`config.mk`:
```
export PLATFORM = asap7
export DESIGN_NAME = pcie_tlp_req_splitter
export DESIGN_NICKNAME = d
export VERILOG_FILES = /design/src/rtl/pcie_tlp_req_splitter.sv
export SDC_FILE = /design/constraint.sdc
export NUM_CORES = 1
export LEC_CHECK = 0
export BUFFER_PORTS_ARGS = -buffer_cell BUFx2_ASAP7_75t_R
export CORE_ASPECT_RATIO = 1.5
export CORE_UTILIZATION = 44
export CORNER = BC
export CTS_CLUSTER_SIZE = 30
export DETAILED_ROUTE_END_ITERATION = 7
export PLACE_DENSITY_LB_ADDON = 0.1
export RECOVER_POWER = 50
export SYNTH_ARGS = -nofsm -noshare
export SYNTH_HDL_FRONTEND = slang
export SYNTH_SLANG_ARGS = --single-unit
```
`constraint.sdc`:
```
# times in ps, capacitances in fF
create_clock -name clk_sys -period 1689 [get_ports clk_sys]
set_clock_uncertainty 5 [all_clocks]
set_input_delay 168.9 -clock clk_sys [delete_from_list [all_inputs] [get_ports clk_sys]]
set_output_delay 168.9 -clock clk_sys [all_outputs]
set_load 3 [all_outputs]
```
`src/rtl/pcie_tlp_req_splitter.sv`:
```
// Splits NoC memory read/write requests into PCIe TLP descriptors.
// Chunks are bounded by MPS/MRRS and never cross a 4 KB boundary.
module pcie_tlp_req_splitter #(
  parameter int unsigned AXI_ADDR_WIDTH    = 48,
  parameter int unsigned MAX_PAYLOAD_SIZE  = 256,
  parameter int unsigned MAX_READ_REQ_SIZE = 4096
) (
  input  logic                      clk_sys,
  input  logic                      rst_sys,
  input  logic [2:0]                cfg_mps,
  input  logic [2:0]                cfg_mrrs,
  input  logic                      req_valid,
  output logic                      req_ready,
  input  logic                      req_is_write,
  input  logic [AXI_ADDR_WIDTH-1:0] req_addr,
  input  logic [12:0]               req_len,
  input  logic [7:0]                req_tag,
  output logic                      tlp_valid,
  input  logic                      tlp_ready,
  output logic                      tlp_is_write,
  output logic [AXI_ADDR_WIDTH-1:0] tlp_addr,
  output logic [12:0]               tlp_len_bytes,
  output logic [10:0]               tlp_len_dw,
  output logic [3:0]                tlp_first_be,
  output logic [3:0]                tlp_last_be,
  output logic [7:0]                tlp_tag,
  output logic [5:0]                tlp_seq,
  output logic                      tlp_last,
  output logic                      busy,
  output logic                      err_len
);

  localparam int unsigned AW        = AXI_ADDR_WIDTH;
  localparam logic [12:0] MPS_CEIL  = 13'(MAX_PAYLOAD_SIZE);
  localparam logic [12:0] MRRS_CEIL = 13'(MAX_READ_REQ_SIZE);

  typedef enum logic {S_IDLE, S_EMIT} state_t;

  state_t      state;
  logic [12:0] rem_q;
  logic [12:0] lim_q;

  logic [AW-1:0] nxt_addr;
  logic [12:0]   nxt_rem;
  logic [12:0]   nxt_lim;
  logic [12:0]   nxt_bnd;
  logic [12:0]   nxt_chunk;
  logic [1:0]    nxt_off;
  logic [1:0]    nxt_end;
  logic [13:0]   dw_sum;
  logic [10:0]   nxt_dw;
  logic [3:0]    nxt_fbe;
  logic [3:0]    nxt_lbe;

  function automatic logic [12:0] size_limit(input logic [2:0] cfg, input logic [12:0] ceil_b);
    logic [2:0]  c;
    logic [12:0] lim;
    c   = (cfg > 3'd5) ? 3'd5 : cfg;
    lim = 13'd128 << c;
    return (lim < ceil_b) ? lim : ceil_b;
  endfunction

  // Next chunk: from the incoming request in IDLE, else from the one being accepted.
  always_comb begin
    nxt_addr = req_addr;
    nxt_rem  = req_len;
    nxt_lim  = req_is_write ? size_limit(cfg_mps, MPS_CEIL) : size_limit(cfg_mrrs, MRRS_CEIL);
    if (state == S_EMIT) begin
      nxt_addr = tlp_addr + AW'(tlp_len_bytes);
      nxt_rem  = rem_q - tlp_len_bytes;
      nxt_lim  = lim_q;
    end
    nxt_bnd   = 13'd4096 - {1'b0, nxt_addr[11:0]};
    nxt_chunk = nxt_rem;
    if (nxt_lim < nxt_chunk) nxt_chunk = nxt_lim;
    if (nxt_bnd < nxt_chunk) nxt_chunk = nxt_bnd;
    nxt_off = nxt_addr[1:0];
    dw_sum  = 14'(nxt_off) + {1'b0, nxt_chunk} + 14'd3;
    nxt_dw  = 11'(dw_sum >> 2);
    nxt_end = nxt_off + nxt_chunk[1:0] - 2'd1;
    nxt_fbe = 4'hF << nxt_off;
    nxt_lbe = 4'hF >> (2'd3 - nxt_end);
    // A single-DW chunk folds both masks into first_be.
    if (nxt_dw == 11'd1) begin
      nxt_fbe = nxt_fbe & nxt_lbe;
      nxt_lbe = 4'h0;
    end
  end

  always_ff @(posedge clk_sys) begin
    if (rst_sys) begin
      state         <= S_IDLE;
      rem_q         <= '0;
      lim_q         <= '0;
      req_ready     <= 1'b1;
      tlp_valid     <= 1'b0;
      tlp_is_write  <= 1'b0;
      tlp_addr      <= '0;
      tlp_len_bytes <= '0;
      tlp_len_dw    <= '0;
      tlp_first_be  <= '0;
      tlp_last_be   <= '0;
      tlp_tag       <= '0;
      tlp_seq       <= '0;
      tlp_last      <= 1'b0;
      busy          <= 1'b0;
      err_len       <= 1'b0;
    end else begin
      err_len <= 1'b0;
      case (state)
        S_IDLE: begin
          if (req_valid && req_ready) begin
            if (req_len == 13'd0 || req_len > 13'd4096) begin
              err_len <= 1'b1;
            end else begin
              state         <= S_EMIT;
              req_ready     <= 1'b0;
              busy          <= 1'b1;
              tlp_valid     <= 1'b1;
              tlp_is_write  <= req_is_write;
              tlp_tag       <= req_tag;
              tlp_seq       <= '0;
              lim_q         <= nxt_lim;
              rem_q         <= nxt_rem;
              tlp_addr      <= nxt_addr;
              tlp_len_bytes <= nxt_chunk;
              tlp_len_dw    <= nxt_dw;
              tlp_first_be  <= nxt_fbe;
              tlp_last_be   <= nxt_lbe;
              tlp_last      <= (nxt_chunk == nxt_rem);
            end
          end
        end
        S_EMIT: begin
          if (tlp_ready) begin
            if (tlp_last) begin
              state     <= S_IDLE;
              req_ready <= 1'b1;
              busy      <= 1'b0;
              tlp_valid <= 1'b0;
            end else begin
              tlp_seq       <= tlp_seq + 6'd1;
              rem_q         <= nxt_rem;
              tlp_addr      <= nxt_addr;
              tlp_len_bytes <= nxt_chunk;
              tlp_len_dw    <= nxt_dw;
              tlp_first_be  <= nxt_fbe;
              tlp_last_be   <= nxt_lbe;
              tlp_last      <= (nxt_chunk == nxt_rem);
            end
          end
        end
        default: state <= S_IDLE;
      endcase
    end
  end

endmodule

```
==> results of run 1 <==
==> power breakdown <==
group / switching (W) / internal [W] / total (W) / leakage (nW)
sequential: 0.0000150 / 0.000128 / 0.000143 / 20.6
clock: 0.0000671 / 0.000113 / 0.000180 / 7.42
combinational: 0.000126 / 0.000113 / 0.000239 / 85.1
==> cell families after synthesis <==
family                   share of synthesized area
AO/OA/AOI/OAI                                0.339
buffers and inverters                       0.0888
adder cells (fa/ha/maj)                     0.0109
XOR/XNOR                                    0.0678
AND/OR/NAND/NOR                              0.262
flip-flops                                   0.231
==> cell usage in the layout (no fill, tap or decap), types with 14 or more instances in the layout <==
cell type,n
OR3x1,51
XOR2x2,14
OR5x1,14
BUFx16f,16
OA211x2,77
BUFx2,180
AND2x2,79
AOI21x1,36
OA21x2,63
AO21x1,104
AOI211x1,15
INVx1,158
DFFHQNx1,125
XNOR2x2,51
AND3x1,30
OAI21x1,29
OR2x2,40
NAND2x1,106
AO221x1,15
NOR2x1,54
OR4x1,27
AO22x1,32
==> registers in the layout (all words and copies together) (netlist names) <==
| register | count |
|---|---|
| tlp_first_be | 4 |
| tlp_len_dw | 11 |
| lim_q | 13 |
| state | 1 |
| req_ready | 1 |
| tlp_tag | 8 |
| tlp_addr | 48 |
| tlp_last | 1 |
| tlp_len_bytes | 13 |
| err_len | 1 |
| tlp_is_write | 1 |
| busy | 1 |
| tlp_last_be | 4 |
| rem_q | 13 |
| tlp_seq | 6 |
==> path summary, 6_finish.rpt <==
kind                          from                           to  cells after the start
min          lim_q[2]$_SDFFE_PP0P_        lim_q[2]$_SDFFE_PP0P_                      1
max reg2reg       state$_SDFF_PP0_  tlp_last_be[1]$_SDFFE_PP0P_                     30
min reg2reg  lim_q[2]$_SDFFE_PP0P_        lim_q[2]$_SDFFE_PP0P_                      1
max               state$_SDFF_PP0_  tlp_last_be[1]$_SDFFE_PP0P_                     30
==> layer usage <==
metal	part of all wire	GRT usage	wire length, um
M3	0.53	0.245	2180
M4	0.075	0.0275	306
M2	0.37	0.237	1520
M5	0.020	0.0223	82
M7	0	0	0
M6	0	0	0
==> through the flow <==
| stage | area [um2] | power, W | setup WS [ps] |
|---|---|---|---|
| 2_1_floorplan | 159 | 0.000351 | 845 |
| 3_3_place_gp | 170 | 0.000384 | 598 |
| 3_5_place_dp | 170 | 0.000385 | 586 |
| 4_1_cts | 179 | 0.000564 | 577 |
| 5_1_grt | 179 | 0.000579 | 428 |
| 6_report | 179 | 0.000562 | 473 |
==> layout make-up <==
type,instances,share of cell area
multi-input combinational,966,0.605
tap,170,0.0278
clock inverter,13,0.0122
timing repair buffer,185,0.0759
inverter,159,0.0390
clock buffer,19,0.0346
sequential,126,0.206
==> critical path, delay by kind of cell (launching register included) <==
kind / cells / cell delay [ps]
buf+inv: 4 / 248
compound gates: 11 / 279
flops: 1 / 98
simple gates: 12 / 398
fa+ha+maj: 2 / 55
xor+xnor: 1 / 27
==> run metrics, run 1 <==
GP Congestion 0.571; status completed; die width 17.5 um; cell with the most instances after synthesis INVx1; Hold Path Class reg -> reg; DRC viols 0; Initial Util 0.448; crit share post-route 0.720; post-synthesis cell type count 45; Synth area leader DFFHQNx1; hold_buf cts 0; GRT Total Usage 0.111; Sinks on Clock Net 126; minimum clock period 1216 ps; Final ANT Viol Nets 0; top post-synthesis cells by count 158 x INVx1, 126 x DFFHQNx1, 106 x NAND2x1; multi-input logic area 108 um2; clock tree buffer depth 2; Clk Latency, worst-skew pair 65 ps; Rows 85; yosys warns 1; Seq/Total Area, Yosys 0.231; core footprint 354 um2; Area Overhead vs Synth 12.5%; DP Wirelength 3.09 mm; share of cells above drive strength 1 0.405; gr ovfl total 0; die area 443 um2; FMAX 822 MHz; PwrDens 3150 nW/um2; critical path's most frequent cell INVx1; final non-filler cell total 1638; Core Util, Final 0.504; count of cells resized by post-cts repair 0; setup tns final 0 ps; drt via density 7.86; Post-synth ARST share 0; Worst setup SP type flip-flop; First-pass DRT Iterations 4; Placed Cells incl. Taps 1606; initial drt markers 286; worst vdd ir 0.00140 V; clock slew at reported path FFs 11 ps; crit-path max cell delay 136 ps; PortBufs 179; Setup violations, final 0; maximum fanout along the worst path 75; critical path's slowest cell INVx1; via count 12900; routed wire length 4.09 mm; Synthesized Nets 1430; nets@finish 1539; r2r setup slk 473 ps; vias in the first global route 11800; Worst Path Required 1729 ps; TritonCTS clock tree done; Worst Tran Pin Value 233 ps; largest net degree at the start of global routing 76; CTS root buffer BUFx8; Post-Syn Instances 1346; worst hold slack 34.3 ps; Hold Violations, Final 0; Die Ht 25.3 um; Max Cap Violations 0; Post-Syn Area 159 um2; final count of pins violating max slew 0; IO Count 180; first-pass GRT wire length 6.26 mm; Avg WL per Cell 2.50 um; register area 36.8 um2; # Post-CTS Setup Buffers 0; Avg Cell Area, Syn 0.118 um2; Yosys top cell area share 0.231; critical path class reg -> reg; Slew headroom 0.271; RSZ-0062 raised after global routing false; #FFs+latches synth 126; diode count 0; Crit. End Element flip-flop; Worst EP arrival 1256 ps; CTS buffer count 17; Lkg Pwr 113 nW; # fillers 1947; largest cells by area after synthesis DFFHQNx1 23%, NAND2x1 5.8%, AO21x1 5.7%, OA211x2 5.7%, XNOR2x2 5.1%; H-Tree Depth 4; main flop type after synthesis DFFHQNx1
No activity file was read; power rests on OpenSTA's default activity.
==> run 2: changes to the inputs <==
--- a/config.mk
+++ b/config.mk
@@ -5,6 +5,7 @@
 export SDC_FILE = /design/constraint.sdc
 export NUM_CORES = 1
 export LEC_CHECK = 0
+export ABC_AREA = 1
 export BUFFER_PORTS_ARGS = -buffer_cell BUFx2_ASAP7_75t_R
 export CORE_ASPECT_RATIO = 1.5
 export CORE_UTILIZATION = 44
==> constraint.sdc (replaced) <==
# times in ps, capacitances in fF
create_clock -name clk_sys -period 1125 [get_ports clk_sys]
set_clock_uncertainty 5 [all_clocks]
set_input_delay 112.5 -clock clk_sys [delete_from_list [all_inputs] [get_ports clk_sys]]
set_output_delay 112.5 -clock clk_sys [all_outputs]
set_load 3 [all_outputs]
==> run metrics, run 2 <==
hold_buf cts 0 (unchanged); First-pass DRT Iterations 3 (was 4); GRT Total Usage 0.112 (was 0.111); Worst Tran Pin Value 282 ps (was 233 ps); Clk Latency, worst-skew pair 65 ps (about the same); share of cells above drive strength 1 0.326 (was 0.405); via count 12000 (was 12900); final count of pins violating max slew 0 (unchanged); crit share post-route 0.882 (was 0.720); Crit. End Element flip-flop (unchanged); Seq/Total Area, Yosys 0.229 (was 0.231); Hold Violations, Final 0 (unchanged); Max Cap Violations 0 (unchanged); Post-Syn Area 160 um2 (was 159 um2); reg2reg path depth 33 (was 30); RR Startpoint state$_SDFF_PP0_ (unchanged); Avg WL per Cell 2.39 um (was 2.50 um); Lkg Pwr 116 nW (was 113 nW); min-delay src tlp_len_dw[0]$_SDFFE_PP0P_ (was lim_q[2]$_SDFFE_PP0P_); Hold Path Class reg -> reg (unchanged); most common cell after layout, fill and taps aside INVx1 (was BUFx2); Area Overhead vs Synth 13.2% (was 12.5%); worst vdd ir 0.00188 V (was 0.00140 V); Final ANT Viol Nets 0 (unchanged); Setup violations, final 0 (unchanged); setup tns final 0 ps (unchanged); simple-gate share of the synthesized area 0.266 (was 0.262); minimum clock period 992 ps (was 1216 ps); die area 446 um2 (was 443 um2); first-pass GRT wire length 6.18 mm (was 6.26 mm); GP Congestion 0.579 (was 0.571); IO Count 180 (unchanged); clock slew at reported path FFs 10 ps (was 11 ps); yosys warns 1 (unchanged); Slew headroom 0.119 (was 0.271); vias in the first global route 11300 (was 11800); post-synthesis xor/xnor area fraction 0.0826 (was 0.0678); Largest Register tlp_addr (unchanged); nets@finish 1628 (was 1539); main flop type after synthesis DFFHQNx1 (unchanged); H-Tree Depth 4 (unchanged); initial drt markers 122 (was 286); CTS root buffer BUFx8 (unchanged); #FFs+latches synth 126 (unchanged); largest net degree at the start of global routing 104 (was 76); r2r setup slk 133 ps (was 473 ps); Rows 86 (was 85); max reg flops 48 (unchanged); Yosys top cell area share 0.229 (was 0.231); DP Wirelength 3.28 mm (was 3.09 mm); crit-path max cell delay 113 ps (was 136 ps); commonest non-fill, non-tap cells in the layout 225 x INVx1, 183 x BUFx2, 133 x NAND2x1, 129 x NOR2x1, 126 x DFFHQNx1 (was 180 x BUFx2, 158 x INVx1, 125 x DFFHQNx1, 106 x NAND2x1, 104 x AO21x1); die width 17.6 um (was 17.5 um); Sinks on Clock Net 126 (unchanged); PortBufs 179 (unchanged); top post-synthesis cells by count 220 x INVx1, 133 x NAND2x1, 130 x NOR2x1 (was 158 x INVx1, 126 x DFFHQNx1, 106 x NAND2x1); status completed (unchanged); gr ovfl total 0 (unchanged); Synth area leader DFFHQNx1 (unchanged); routed wire length 4.13 mm (was 4.09 mm); largest cells by area after synthesis DFFHQNx1 23%, AOI21x1 8.8%, OAI21x1 7.4%, NAND2x1 7.3%, NOR2x1 7.1% (was DFFHQNx1 23%, NAND2x1 5.8%, AO21x1 5.7%, OA211x2 5.7%, XNOR2x2 5.1%); Worst EP arrival 1031 ps (was 1256 ps); core footprint 360 um2 (was 354 um2); WHS Path Cells 1 (unchanged); # Post-CTS Setup Buffers 0 (unchanged); Initial Util 0.445 (was 0.448); FMAX 1010 MHz (was 822 MHz); # fillers 2046 (was 1947); DRC viols 0 (unchanged); Post-Syn Instances 1407 (was 1346); area share of fa/ha/maj cells after synthesis 0.00510 (was 0.0109); post-synthesis compound-gate area fraction 0.319 (was 0.339); PwrDens 4590 nW/um2 (was 3150 nW/um2); Die Ht 25.4 um (was 25.3 um); Worst setup SP type flip-flop (unchanged); critical path class reg -> reg (unchanged); post-synthesis cell type count 40 (was 45); critical path's slowest cell DFFHQNx1 (was INVx1); Synthesized Nets 1491 (was 1430); critical path's most frequent cell OAI21x1 (was INVx1); Post-synth ARST share 0 (unchanged); CTS buffer count 17 (unchanged); largest family of logic cells by synthesized area compound AO/OA/AOI/OAI gates (unchanged); RSZ-0062 raised after global routing false (unchanged); diode count 0 (unchanged); Avg Cell Area, Syn 0.114 um2 (was 0.118 um2); cell with the most instances after synthesis INVx1 (unchanged); Hold Path Sink tlp_len_dw[0]$_SDFFE_PP0P_ (was lim_q[2]$_SDFFE_PP0P_); Core Util, Final 0.504 (about the same); clock tree buffer depth 2 (unchanged); worst hold slack 32.3 ps (was 34.3 ps); count of cells resized by post-cts repair 0 (unchanged); drt via density 6.94 (was 7.86); Worst Path Required 1164 ps (was 1729 ps); worst reg2reg endpoint tlp_first_be[2]$_SDFFE_PP0P_ (was tlp_last_be[1]$_SDFFE_PP0P_); maximum fanout along the worst path 52 (was 75); TritonCTS clock tree done (unchanged)
==> run 2: per-layer routing <==
metal,track usage,part of all wire,wire [um]
M6,0,0,0
M3,0.259,0.55,2290
M7,0,0,0
M5,0.0284,0.029,120
M4,0.0253,0.066,271
M2,0.224,0.35,1450
==> run 2: critical path: cells and delay by family, from the launching register on <==
family,cells,cell delay (ps)
AND/OR/NAND/NOR,14,287
adder cells (fa/ha/maj),2,58
buffers and inverters,6,227
flip-flops,1,113
AO/OA/AOI/OAI,11,256
==> run 2: stage by stage <==
step | std cells | setup WS (ps) | cell area (um2) | power (W)
floorplan | 1407 | 356 | 160 | 0.000522
global placement | 1697 | 196 | 174 | 0.000576
detailed placement | 1697 | 189 | 174 | 0.000577
CTS | 1729 | 180 | 181 | 0.000835
global route | 1729 | 83.5 | 181 | 0.000857
finish | 1729 | 133 | 181 | 0.000831
==> run 2: layout make-up <==
cell class | instances | area, um2 | area share
well taps | 172 | 5.02 | 0.0277
inverters | 232 | 10.3 | 0.0567
repair buffers | 185 | 13.6 | 0.0750
clock buffers | 20 | 6.05 | 0.0334
clock inverters | 12 | 1.82 | 0.0101
flip-flops and latches | 126 | 36.7 | 0.203
multi-input cells | 982 | 108 | 0.595
==> run 2: how the worst max path moves through the flow <==
stage | start | to | slack [ps] | depth (start not counted)
2_1_floorplan | tlp_len_bytes[1]$_SDFFE_PP0P_ | tlp_len_dw[8]$_SDFFE_PP0P_ | 356 | 39
3_3_place_gp | state$_SDFF_PP0_ | tlp_last_be[0]$_SDFFE_PP0P_ | 196 | 32
3_5_place_dp | state$_SDFF_PP0_ | tlp_last_be[0]$_SDFFE_PP0P_ | 189 | 32
4_1_cts | state$_SDFF_PP0_ | tlp_first_be[3]$_SDFFE_PP0P_ | 180 | 33
5_1_grt | state$_SDFF_PP0_ | tlp_last_be[2]$_SDFFE_PP0P_ | 83 | 33
6_report | state$_SDFF_PP0_ | tlp_first_be[2]$_SDFFE_PP0P_ | 133 | 33
==> run 2: cells by family after synthesis <==
| logic type | Yosys count |
|---|---|
| AOI/OAI and AO/OA | 464 |
| and+or+nand+nor | 432 |
| buffers and inverters | 299 |
| DFF | 126 |
| xor gates and xnor gates | 82 |
| adders and majority gates | 4 |
==> run 2: report_power, final <==
part	internal, W	switching, W
Clock	0.000163	0.0000960
Sequential	0.000193	0.0000165
Combinational	0.000144	0.000219
Total	0.000500	0.000331
